**src/rtl/bit_balance_monitor.sv**
```systemverilog
// Purpose: accumulates running disparity (ones minus zeros) and total ones of per-byte popcounts over a fixed window.
// Latency: window result is registered and visible one cycle after the final accepted byte of the window.
// Backpressure: in_ready drops while a result is held; result stays stable until out_valid & out_ready.
module bit_balance_monitor #(
    parameter int          WINDOW = 16,
    parameter int          ACC_W  = 10,
    parameter int unsigned THRESH = 32
) (
    input  logic             clk,
    input  logic             reset,
    input  logic             in_valid,
    output logic             in_ready,
    input  logic [3:0]       in_count,
    input  logic             clear,
    output logic             out_valid,
    input  logic             out_ready,
    output logic [ACC_W-1:0] out_disparity,
    output logic [ACC_W-1:0] out_ones,
    output logic             out_imbalance,
    output logic             out_err
);

    localparam int               CNT_W    = $clog2(WINDOW + 1);
    localparam logic [CNT_W-1:0] LAST_CNT = CNT_W'(WINDOW);

    typedef enum logic [1:0] {
        IDLE   = 2'd0,
        ACCUM  = 2'd1,
        REPORT = 2'd2
    } state_t;

    state_t             state_q, state_d;
    logic [ACC_W-1:0]   disp_q, disp_d;
    logic [ACC_W-1:0]   ones_q, ones_d;
    logic [CNT_W-1:0]   cnt_q, cnt_d;
    logic               err_q, err_d;
    logic               out_valid_q, out_valid_d;
    logic [ACC_W-1:0]   out_disp_q, out_disp_d;
    logic [ACC_W-1:0]   out_ones_q, out_ones_d;
    logic               out_imb_q, out_imb_d;
    logic               out_err_q, out_err_d;

    // Datapath for one incoming byte: clamp, signed term, saturating sums.
    logic                illegal;
    logic [3:0]          c_clamp;
    logic signed [5:0]   term;
    logic signed [ACC_W:0] disp_sum;
    logic [ACC_W:0]      ones_sum;
    logic [ACC_W-1:0]    disp_new;
    logic [ACC_W-1:0]    ones_new;
    logic [ACC_W:0]      disp_mag;
    logic                imb_new;
    logic [CNT_W-1:0]    cnt_inc;
    logic                last_byte;

    // Compute the would-be accumulator values if the current byte is accepted.
    always_comb begin
        illegal  = (in_count > 4'd8);
        c_clamp  = illegal ? 4'd8 : in_count;
        // 2*c - 8 lies in [-8, +8], so six signed bits are enough.
        term     = $signed({1'b0, c_clamp, 1'b0}) - 6'sd8;
        disp_sum = $signed({disp_q[ACC_W-1], disp_q}) + (ACC_W+1)'(term);
        // Overflow shows up as disagreement between the two top bits.
        if (disp_sum[ACC_W] != disp_sum[ACC_W-1]) begin
            disp_new = disp_sum[ACC_W] ? {1'b1, {(ACC_W-1){1'b0}}}
                                       : {1'b0, {(ACC_W-1){1'b1}}};
        end else begin
            disp_new = disp_sum[ACC_W-1:0];
        end
        ones_sum = {1'b0, ones_q} + (ACC_W+1)'(c_clamp);
        ones_new = ones_sum[ACC_W] ? {ACC_W{1'b1}} : ones_sum[ACC_W-1:0];
        // One extra bit so the most negative disparity has a representable magnitude.
        disp_mag = {disp_new[ACC_W-1], disp_new};
        if (disp_new[ACC_W-1]) begin
            disp_mag = ~disp_mag + (ACC_W+1)'(1);
        end
        imb_new   = (32'(disp_mag) > THRESH);
        cnt_inc   = cnt_q + CNT_W'(1);
        last_byte = (cnt_inc == LAST_CNT);
    end

    // Input side is open whenever no result is waiting for the consumer.
    always_comb begin
        in_ready = (state_q != REPORT);
    end

    // Next-state and next-register logic; clear overrides all normal traffic.
    always_comb begin
        state_d     = state_q;
        disp_d      = disp_q;
        ones_d      = ones_q;
        cnt_d       = cnt_q;
        err_d       = err_q;
        out_valid_d = out_valid_q;
        out_disp_d  = out_disp_q;
        out_ones_d  = out_ones_q;
        out_imb_d   = out_imb_q;
        out_err_d   = out_err_q;

        if (clear) begin
            // Aborts the window and drops any pending result; the byte on the bus is not taken.
            state_d     = IDLE;
            disp_d      = '0;
            ones_d      = '0;
            cnt_d       = '0;
            err_d       = 1'b0;
            out_valid_d = 1'b0;
        end else begin
            case (state_q)
                IDLE, ACCUM: begin
                    if (in_valid) begin
                        disp_d = disp_new;
                        ones_d = ones_new;
                        cnt_d  = cnt_inc;
                        err_d  = err_q | illegal;
                        if (last_byte) begin
                            // Window closes on this edge, totals include the closing byte.
                            state_d     = REPORT;
                            out_valid_d = 1'b1;
                            out_disp_d  = disp_new;
                            out_ones_d  = ones_new;
                            out_imb_d   = imb_new;
                            out_err_d   = err_q | illegal;
                        end else begin
                            state_d = ACCUM;
                        end
                    end
                end
                REPORT: begin
                    if (out_ready) begin
                        // Handshake retires the result; input reopens next cycle.
                        state_d     = IDLE;
                        out_valid_d = 1'b0;
                        disp_d      = '0;
                        ones_d      = '0;
                        cnt_d       = '0;
                        err_d       = 1'b0;
                    end
                end
                default: begin
                    state_d     = IDLE;
                    out_valid_d = 1'b0;
                    disp_d      = '0;
                    ones_d      = '0;
                    cnt_d       = '0;
                    err_d       = 1'b0;
                end
            endcase
        end
    end

    // State and result registers with asynchronous reset.
    always_ff @(posedge clk or posedge reset) begin
        if (reset) begin
            state_q     <= IDLE;
            disp_q      <= '0;
            ones_q      <= '0;
            cnt_q       <= '0;
            err_q       <= 1'b0;
            out_valid_q <= 1'b0;
            out_disp_q  <= '0;
            out_ones_q  <= '0;
            out_imb_q   <= 1'b0;
            out_err_q   <= 1'b0;
        end else begin
            state_q     <= state_d;
            disp_q      <= disp_d;
            ones_q      <= ones_d;
            cnt_q       <= cnt_d;
            err_q       <= err_d;
            out_valid_q <= out_valid_d;
            out_disp_q  <= out_disp_d;
            out_ones_q  <= out_ones_d;
            out_imb_q   <= out_imb_d;
            out_err_q   <= out_err_d;
        end
    end

    // All outputs come straight from registers.
    always_comb begin
        out_valid     = out_valid_q;
        out_disparity = out_disp_q;
        out_ones      = out_ones_q;
        out_imbalance = out_imb_q;
        out_err       = out_err_q;
    end

endmodule
```
**config.mk**
```make
export PLATFORM = asap7
export DESIGN_NAME = bit_balance_monitor
export DESIGN_NICKNAME = d
export VERILOG_FILES = /design/src/rtl/bit_balance_monitor.sv
export SDC_FILE = /design/constraint.sdc
export NUM_CORES = 1
export LEC_CHECK = 0
export BUFFER_PORTS_ARGS = -buffer_cell BUFx3_ASAP7_75t_R
export CAP_MARGIN = 20
export CORE_MARGIN = 0.75
export CORE_UTILIZATION = 54
export CORNER = BC
export CTS_CLUSTER_SIZE = 20
export DETAILED_ROUTE_END_ITERATION = 8
export GPL_ROUTABILITY_DRIVEN = 0
export PLACE_DENSITY = 0.77
export SYNTH_ARGS = -nofsm -noshare
export SYNTH_HDL_FRONTEND = slang
export SYNTH_SLANG_ARGS = --single-unit
```
**constraint.sdc**
```tcl
# times in ps, capacitances in fF
create_clock -name clk -period 400 [get_ports clk]
set_input_delay 80 -clock clk [delete_from_list [all_inputs] [get_ports clk]]
set_output_delay 80 -clock clk [all_outputs]
set_load 2 [all_outputs]
```
# Yosys cells after proc, flatten, opt, wreduce, memory -nomap -nowiden
# Cells that the tools add are included.
dict set report totals {
  ff_bits 51
  rom_bits 0
  memories 0
  latchBits 0
  ramBits 0
  word_cells 62
  in_bits 9
  out_inout_bits 24
}
dict set report classes {
  reduce_logical 5
  n_addsub 5
  eq_ne 8
  order_cmp 2
  shift 0
  mux 29
  bitwise_logic 3
  div_mod_pow 0
  multipliers 0
}
# op n
set ops {}
lappend ops {{$mux W10} 8}
lappend ops {{$pmux W10 S2} 2}
lappend ops {{$mux W5} 3}
lappend ops {{$add A10 B4 Y11} 1}
lappend ops {{$add A10 B6 Y11} 1}
lappend ops {{$add A11 B1 Y11 const B} 1}
lappend ops {{$gt A11 B6 Y1 const B} 1}
lappend ops {{$mux W11} 1}
lappend ops {{$not A11 Y11} 1}
lappend ops {{$pmux W5 S2} 1}
lappend ops {{$ne A3 B3 Y1 const B} 3}
lappend ops {{$mux W2} 4}
lappend ops {{$mux W1} 6}
lappend ops {{$sub A5 B4 Y6 const B} 1}
lappend ops {{$add A5 B1 Y5 const B} 1}
lappend ops {{$eq A5 B5 Y1 const B} 1}
lappend ops {{$gt A4 B4 Y1 const B} 1}
lappend ops {{$mux W4} 1}
lappend ops {{$pmux W1 S2} 2}
lappend ops {{$pmux W2 S2} 1}
lappend ops {{$reduce_and A4 Y1} 1}
lappend ops {{$reduce_and A3 Y1} 1}
lappend ops {{$eq A2 B1 Y1 const B} 1}
lappend ops {{$eq A2 B2 Y1 const B} 1}
lappend ops {{7 further kinds} 7}

# Depth between registers and ports, before layout
# Gate-level depths: netlist (run 1).
dict set report logic_depth {
  ltp_word 10
  mapped_depth 16
  ltp_nobuf 15
}

# Worst setup path after synthesis (run 1)
# OpenSTA, ideal clock, no wires.
dict set report synth_path {
  path_type {in2reg}
  start {input in_count[0]}
  end {register out_imb_q, in the netlist out_imbalance}
  path_buffers 1
  setup_time_ps 14.8
  required_time_ps 385.2
  path_slack_ps -4.3
  path_stages 16
  t_arrival_ps 389.5
  cell_sequence {INVx1 OR3x2 INVx1 FAx1 AO22x1 AO32x1 AND4x1 OA21x2 AOI21x1 FAx1 BUFx2 NAND2x1 AOI21x1 OA31x2 AO31x2 AO221x2}
}
dict set report synth_between {
  elab_chain_cells 10
  word_cells_on_any_way 11
  classes_between {add/sub: 3; order compare: 2; eq/ne: 1; mux: 4; bitwise: 1}
}
# element line
set synth_lines {}
lappend synth_lines {{start: declaration} 13} ;# input logic [3:0] in_count,
lappend synth_lines {{$gt A4 B4 Y1} 58} ;# illegal = (in_count > 4'd8);
lappend synth_lines {{$mux W4 *} 59} ;# c_clamp = illegal ? 4'd8 : in_count;
lappend synth_lines {{$sub A5 B4 Y6 *} 61} ;# term = $signed({1'b0, c_clamp, 1'b0}) - 6'sd8;
lappend synth_lines {{$add A10 B6 Y11 *} 62} ;# disp_sum = $signed({disp_q[ACC_W-1], disp_q}) + (ACC_W+1)'(term);
lappend synth_lines {{$mux W10 or $ne A1 B1 Y1 (tied branches)} {65, 64}}
lappend synth_lines {{$mux W10 *} 64} ;# if (disp_sum[ACC_W] != disp_sum[ACC_W-1]) begin
lappend synth_lines {{$not A11 Y11} 75} ;# disp_mag = ~disp_mag + (ACC_W+1)'(1);
lappend synth_lines {{$add A11 B1 Y11} 75}
lappend synth_lines {{$mux W11 *} 74} ;# if (disp_new[ACC_W-1]) begin
lappend synth_lines {{$gt A11 B6 Y1 *} 77} ;# imb_new = (32'(disp_mag) > THRESH);
lappend synth_lines {{end signal: assignment} 174} ;# out_imb_q <= out_imb_d;
lappend synth_lines {{end: declaration} 40} ;# logic out_imb_q, out_imb_d;
# Mark *: on every way between the ends. The rest lies on a longest branch, timed or not.
# A chain may end at the register's enable or synchronous reset.

# Final worst setup path (run 1)
dict set report layout_path {
  start {input in_count[3]}
  end {register out_imb_q, in the netlist out_imbalance}
}
# Same word-level chain as after synthesis.

==> results of run 1 <==
## cells in the final DEF (no fill, tap or decap), types with 5 or more instances in the layout
cell type / netlist / routed
DFFASRHQNx1: 51 / 51
XNOR2x2: 7 / 7
OAI22x1: 8 / 8
AND2x2: 5 / 5
INVx1: 48 / 48
NOR2x1: 11 / 11
BUFx2: 19 / 5
AOI21x1: 15 / 15
OA211x2: 6 / 6
FAx1: 5 / 5
TIEHIx1: 1 / 51
OR3x1: 20 / 20
BUFx3: 0 / 54
OR2x2: 7 / 7
OAI21x1: 10 / 10
AO21x1: 22 / 22
OA21x2: 32 / 32
NAND2x1: 22 / 22
AND3x1: 12 / 12
## Yosys cell counts (all sizes together)
master and instances:
AND2 6, AND3 12, AND4 3, AO21 22, AO22 3, AO221 1, AO31 1, AO32 2
AOI21 15, AOI22 1, BUF 19, DFFASRHQN 51, FA 5, INV 50, MAJ 2, NAND2 23
NAND3 3, NOR2 11, NOR3 1, OA21 32, OA211 6, OA222 1, OA31 2, OAI21 10
OAI22 8, OR2 7, OR3 21, OR4 5, OR5 3, TIEHI 1, XNOR2 8, XOR2 1
## logic make-up after synthesis
logic type / synth area share, %
xor gates and xnor gates: 3.13
buffers and inverters: 7.90
adders and majority gates: 2.76
AOI/OAI and AO/OA: 25.3
other: 0.0940
and+or+nand+nor: 19.3
DFF: 41.6
## registers in the layout (all words and copies together) (netlist names)
name and cells:
out_imbalance 1, disp_q 10, cnt_q 5, out_ones 10, out_valid 1, out_disparity 10, ones_q 10, err_q 1
state_q 2, out_err 1
## power by group
group / internal, uW / total, uW / switching (uW)
Clock: 32.7 / 98.5 / 65.8
Sequential: 142 / 159 / 17.5
Combinational: 78.2 / 164 / 85.3
## final timing paths
check | depth (start not counted) | from | slack (ps) | to
setup / recovery | 16 | in_count[3] | 16 | out_imbalance
hold / removal | 1 | out_ones[2] | 40 | out_ones[2]
setup reg to reg | 15 | disp_q[1] | 17 | out_imbalance
hold reg to reg | 1 | out_ones[2] | 40 | out_ones[2]
max in group asynchronous | 3 | reset | 304 | state_q[1]
min in group asynchronous | 3 | reset | 60 | out_disparity[6]
## per-stage QoR
| step | instances | setup TNS [ps] |
|---|---|---|
| global placement | 489 | -518 |
| CTS | 498 | 0 |
| floorplan | 386 | 0 |
| detailed placement | 489 | -692 |
| finish | 498 | 0 |
| global route | 498 | 0 |
## layout make-up
| type | count | area share [%] |
|---|---|---|
| Multi-Input combinational cell | 215 | 42.7 |
| Tap cell | 68 | 3.61 |
| Inverter | 50 | 4.17 |
| Clock inverter | 2 | 0.345 |
| Clock buffer | 6 | 0.983 |
| Timing Repair Buffer | 55 | 8.87 |
| Tie cell | 51 | 4.06 |
| Sequential cell | 51 | 35.2 |
## metal layers
| metal | track usage [%] | vias up |
|---|---|---|
| M1 | - | 1259 |
| M2 | 22.1 | 1933 |
| M3 | 22.6 | 237 |
| M4 | 1.68 | 42 |
| M5 | 2.60 | 0 |
| M6 | 0 | 0 |
| M7 | 0 | - |
==> run summary, run 1 <==
status: finished clean
Reg area: 19.3 um2
fmax: 2.60 GHz
Syn Area/Cell: 0.138 um2
first-pass GRT wire length: 1470 um
Worst-path clk slew: 35 ps
routed wire length on M3: 489 um
Layout Skew: 4.92 ps
Clock Path Buffers: 2
fillers: 475
Pwr Total: 421 uW
Boundary Pins: 33
initial core utilization: 54.9%
critical path endpoint category: flip-flop
CP startpoint kind: input port
Via density: 6.97
M4 Routed Length: 80 um
cells after synthesis: 336
Critical Path RT: 429 ps
fraction of layout cells with a size suffix above 1: 31.4%
antenna diode count: 0
CP Buf/Inv Count: 3
Routed WL: 895 um
M2 wire length: 292 um
PwrDens: 7680 nW/um2
area grow syn2layout: 18.0%
Crit Path Max Fanout: 6
Post-CTS Setup Bufs: 1
worst vdd ir: 0.00261 V
Final WS setup: 16.1 ps
total number of vias: 3,471
pin count of the biggest net entering global routing: 52
Yosys warnings: 1
Detailed Routing Iterations Pass 1: 4
post-route ant nets: 0
area share of the largest cell type after synthesis: 41.6%
Die Y: 10.8 um
core box area: 84.8 um2
clock root buffer: BUFx2
Hold WC Path Type: reg -> reg
CTS Buf Count: 5
Post-Syn Area: 46.5 um2
DPL Wire Length: 672 um
mean routed wirelength per cell: 1.80 um
# DRC: 0
critical path arrival: 413 ps
Tmin final: 384 ps
Clock Sinks: 51
number of global-route vias before repair: 3,196
footprint of the multi-input gates: 23.5 um2
Placed Area: 54.1 um2
largest area contributor in the netlist: DFFASRHQNx1
max layer used: M5
post-layout util: 64.8%
Slew @ Worst Pin: 123 ps
fin crit share: 96.0%
critical path's largest stage delay: 53 ps
die area: 116 um2
Leakage: 0.0304 uW
grt total ovfl: 0
Total GRT Usage: 10.1%
critical path's top delay family: compound AO/OA/AOI/OAI gates
post_cts resized: 0
CTS tree: built
#FFs+latches synth: 51
RSZ-0062 raised after global routing: no
Layout Nets: 443
Port-buffer cells: 32
Slew Limit Fails: 0
H-Tree Depth: 2
CP Class: in -> reg
hold_buf cts: 0
number of max-cap violations: 0
std cell rows: 34
count of different cell masters after synthesis: 40
worst path cell trace: BUFx3 > OR3x2 > INVx1 > FAx1 > AO22x1 > AO32x1 > AND4x1 > OA21x2 > AOI21x1 > FAx1 > BUFx3 > NOR2x1 > AOI21x1 > OA31x2 > AO31x2 > AO221x2
Worst-Skew Late Latency: 44 ps
Finish-stage setup viols: 0
max_slew headroom: 61.4%
slowest CP cell: FAx1
die extent in x: 10.8 um
1st-iter DRT viols: 85
post-place setup slack: -46.7 ps
Area contributors post-synth: DFFASRHQNx1 42%, OA21x2 7.0%, INVx1 4.5%
sequential area share after synthesis: 41.6%
final hold vios: 0
design area: 54.9 um2
Fin Hold WS: 40.4 ps
No activity file was read; power rests on OpenSTA's default activity.
==> run 2: changes to the inputs <==
PLACE_DENSITY = 0.87   (was 0.77)
==> run summary, run 2 (synthesis results as in run 1) <==
core box area: 84.8 um2
FF-to-FF Start: disp_q[1]
fillers: 449
H-Tree Depth: 2
first-pass GRT wire length: 1440 um
DPL Wire Length: 643 um
post-route ant nets: 0
std cell rows: 34
Detailed Routing Iterations Pass 1: 4
hold path endpoint: out_ones[0]
Pwr Total: 423 uW
Via density: 6.74
Boundary Pins: 33
post-place setup slack: -29.8 ps
Worst-Skew Late Latency: 41 ps
fin crit share: 91.2%
max_slew headroom: 60.9%
start point of the worst hold path: out_ones[0]
CP startpoint kind: input port
Finish-stage setup viols: 0
Slew Limit Fails: 0
die extent in x: 10.8 um
fmax: 2.74 GHz
Final WS setup: 35.0 ps
Worst R2R Setup Slack: 36 ps
CTS tree: built
global routing usage on M2: 20.8%
Leakage: 0.0302 uW
post-layout util: 64.5%
critical path arrival: 393 ps
Critical Path RT: 428 ps
1st-iter DRT viols: 60
FF-to-FF End: out_imbalance
# DRC: 0
pin count of the biggest net entering global routing: 52
final hold vios: 0
mean routed wirelength per cell: 1.71 um
total number of vias: 3,330
Tmin final: 365 ps
status: finished clean
fraction of layout cells with a size suffix above 1: 30.8%
critical path endpoint category: flip-flop
post_cts resized: 0
Crit Path Max Fanout: 6
Die Y: 10.8 um
Layout Nets: 440
design area: 54.7 um2
Total GRT Usage: 9.65%
Hold WC Path Type: reg -> reg
Routed WL: 844 um
Worst-path clk slew: 31 ps
initial core utilization: 54.9%
antenna diode count: 0
FF-to-FF path depth: 15
grt total ovfl: 0
area grow syn2layout: 17.6%
setup TNS: 0 ps
Layout Skew: 4.19 ps
most frequent cells in the layout: 51 x DFFASRHQNx1, 51 x TIEHIx1, 51 x BUFx3, 48 x INVx1, 32 x OA21x2
Port-buffer cells: 32
CTS Buf Count: 5
busiest grt layer: M3
number of global-route vias before repair: 3,205
clock root buffer: BUFx2
Slew @ Worst Pin: 125 ps
cell depth of the worst hold path: 1
Clock Path Buffers: 2
worst vdd ir: 0.00253 V
die area: 116 um2
Clock Sinks: 51
CP Class: in -> reg
GR Util M4: 1.68%
number of max-cap violations: 0
PwrDens: 7730 nW/um2
RSZ-0062 raised after global routing: no
Placed Area: 53.8 um2
routing usage on M3: 22.1%
-- run 2: worst max path at each step --
stage | cells past startpoint | endpoint | slack [ps] | startpoint
final | 16 | out_imbalance | 35 | in_count[3]
after global routing | 15 | out_imbalance | 22 | disp_q[1]
after CTS | 15 | out_imbalance | 12 | disp_q[1]
after detailed placement | 16 | out_imbalance | -30 | in_count[3]
after global placement | 16 | out_imbalance | -23 | in_count[3]
after floorplan | 16 | out_imbalance | 3 | in_count[0]
-- run 2: final cells by class --
| class | instances | area [um2] | share of cell area, % |
|---|---|---|---|
| clock buffers | 7 | 0.773 | 1.41 |
| inverters | 50 | 2.29 | 4.19 |
| well taps | 68 | 1.98 | 3.63 |
| repair buffers | 52 | 4.61 | 8.43 |
| tie cells | 51 | 2.23 | 4.08 |
| multi-input cells | 215 | 23.5 | 42.9 |
| flip-flops and latches | 51 | 19.3 | 35.4 |
-- run 2: power by group --
part           internal [uW]  switching, uW  total, uW
clock                   45.4           57.7        103
combinational           76.3           82.6        159
sequential               142           18.9        161
total                    263            159        423
-- run 2: routing by layer --
layer | routed length (um) | part of all wire (%)
M2 | 293 | 35
M3 | 466 | 55
M4 | 63 | 7.5
M5 | 20 | 2.4
M6 | 0 | 0
M7 | 0 | 0
-- run 2: critical path, stage by stage --
cell and delay, ps:
BUFx3 16, OR3x2 26, INVx1 9, FAx1 20, AO22x1 26, AO32x1 28
AND4x1 16, OA21x2 18, AOI21x1 13, FAx1 33, BUFx3 22, NOR2x1 12
AOI21x1 12, OA31x2 23, AO31x2 15, AO221x2 20
-- run 2: what timing repair did --
item / 4_1_cts / 5_1_grt
endpoints found under the setup margin: 0 / 1
setup buffers: 0 / 1
hold buffers: 0 / 0
endpoints found under the hold margin: 0 / 0
-- run 2: stage by stage --
step / cells / hold slack [ps]
after floorplan: 386 / 38.0
after global placement: 486 / 39.4
after detailed placement: 486 / 39.8
after CTS: 493 / 40.4
after global routing: 494 / 41.2
final: 494 / 39.9
==> run 3: changes to the inputs <==
CORE_MARGIN = 2   (was 0.75)
==> run summary, run 3 (synthesis results as in run 1) <==
status: finished clean
post-route ant nets: 0
Boundary Pins: 33
Reg area: 19.3 um2
die extent in x: 13.3 um
CTS tree: built
Detailed Routing Iterations Pass 1: 2
footprint of the multi-input gates: 23.5 um2
antenna diode count: 0
Leakage: 0.0311 uW
# DRC: 0
max layer used: M5
die area: 176 um2
M2 wire length: 301 um
Hold WC Path Type: in -> reg
most frequent CP cell: OA21x2
number of cells in the finished layout apart from fillers: 501
critical path endpoint category: flip-flop
Layout Skew: 4.91 ps
CTS Buf Count: 5
fmax: 2.67 GHz
M4 Routed Length: 98 um
Total GRT Usage: 6.53%
Via density: 6.89
total number of vias: 3,451
Clock Path Buffers: 2
number of max-cap violations: 0
Slew @ Worst Pin: 140 ps
routed wire length on M3: 530 um
Slew Limit Fails: 0
max_slew headroom: 56.3%
core box area: 81.8 um2
Layout Nets: 448
FF-to-FF End: out_disparity[7]
number of global-route vias before repair: 3,271
1st-iter DRT viols: 87
fillers: 401
Setup crit start: in_count[3]
most frequent cells in the layout: 58 x BUFx3, 51 x DFFASRHQNx1, 51 x TIEHIx1, 48 x INVx1, 32 x OA21x2
worst vdd ir: 0.00236 V
Routed WL: 957 um
grt total ovfl: 0
fin crit share: 93.6%
CP Class: in -> reg
Tmin final: 374 ps
critical path's largest stage delay: 45 ps
clock root buffer: BUFx2
Worst-path clk slew: 36 ps
std cell rows: 33
DPL Wire Length: 724 um
mean routed wirelength per cell: 1.91 um
H-Tree Depth: 2
Worst R2R Setup Slack: 27 ps
FF-to-FF path depth: 15
PwrDens: 7880 nW/um2
slowest CP cell: FAx1
FF-to-FF Start: disp_q[1]
first-pass GRT wire length: 1570 um
commonest non-fill, non-tap cell in the layout: BUFx3
Die Y: 13.3 um
pin count of the biggest net entering global routing: 52
Critical Path RT: 430 ps
Finish-stage setup viols: 0
initial core utilization: 56.9%
CP startpoint kind: input port
final hold vios: 0
CP Capture Point: out_disparity[7]
critical path arrival: 405 ps
Port-buffer cells: 32
worst path cell trace: BUFx3 > OR3x2 > INVx1 > FAx1 > AO22x1 > AO32x1 > AND4x1 > OA21x2 > AOI21x1 > FAx1 > BUFx3 > AND2x2 > BUFx6f > OA21x2 > NAND2x1 > OA21x2
Clock Sinks: 51
setup TNS: 0 ps
Crit Path Max Fanout: 5
area grow syn2layout: 19.2%
Worst-Skew Late Latency: 44 ps
fraction of layout cells with a size suffix above 1: 32.4%
RSZ-0062 raised after global routing: no
count of placed standard cells including taps: 487
## run 3: changes by cell type in the layout (fill, tap and decap cells not counted)
cell	delta
BUFx6f	+1
NOR2x2	+1
BUFx8	-1
NOR2x1	-1
INVx5	+2
BUFx3	+7
## run 3: how the worst min path moves through the flow
| stage | start | end | cells past startpoint |
|---|---|---|---|
| after floorplan | out_ones[0] | out_ones[0] | 1 |
| after global placement | out_ones[0] | out_ones[0] | 1 |
| after detailed placement | out_ones[0] | out_ones[0] | 1 |
| after CTS | clear | state_q[1] | 2 |
| after global routing | clear | state_q[1] | 2 |
| final | clear | state_q[1] | 2 |
## run 3: layout make-up
| cell class | count | area share (%) |
|---|---|---|
| multi-input combinational | 215 | 42.4 |
| sequential | 51 | 34.9 |
| timing repair buffer | 60 | 9.67 |
| inverter | 50 | 4.13 |
| tie | 51 | 4.02 |
| tap | 66 | 3.47 |
| clock buffer | 6 | 1.08 |
| clock inverter | 2 | 0.368 |
## run 3: timing repair
action	4_1_cts	5_1_grt
pin swaps	1	4
endpoints found under the setup margin	3	1
resized for setup	0	1
setup buffers	2	4
hold buffers	0	0
## run 3: critical path, delay by kind of cell
kind / cells / cell delay [ps]
fa+ha+maj: 2 / 63
compound gates: 6 / 122
buf+inv: 4 / 67
simple gates: 4 / 70
## run 3: layer usage
layer  global-route usage (%)  vias up
M6                          0        0
M4                       1.73       34
M5                       1.36        0
M2                       13.6     1919
M7                          0        -
M3                       14.7      230
M1                          -     1268
## run 3: per-stage QoR
step	cell area (um2)	hold WS, ps	util [%]	power [uW]	setup slack (ps)
CTS	55.0	40.1	67.2	431	12.6
detailed placement	54.0	39.5	66.0	325	-47.2
floorplan	48.7	38.0	-	294	2.67
finish	55.5	40.0	67.8	437	25.7
global placement	54.0	39.5	66.0	323	-39.3
global route	55.5	38.2	67.8	451	19.2
## run 3: power breakdown
part	leakage (uW)	switching [uW]	total, uW	internal, uW
clock network	0.000609	68.3	108	39.2
registers	0.00543	17.5	159	142
logic	0.0250	87.3	170	83.0
total	0.0311	173	437	264
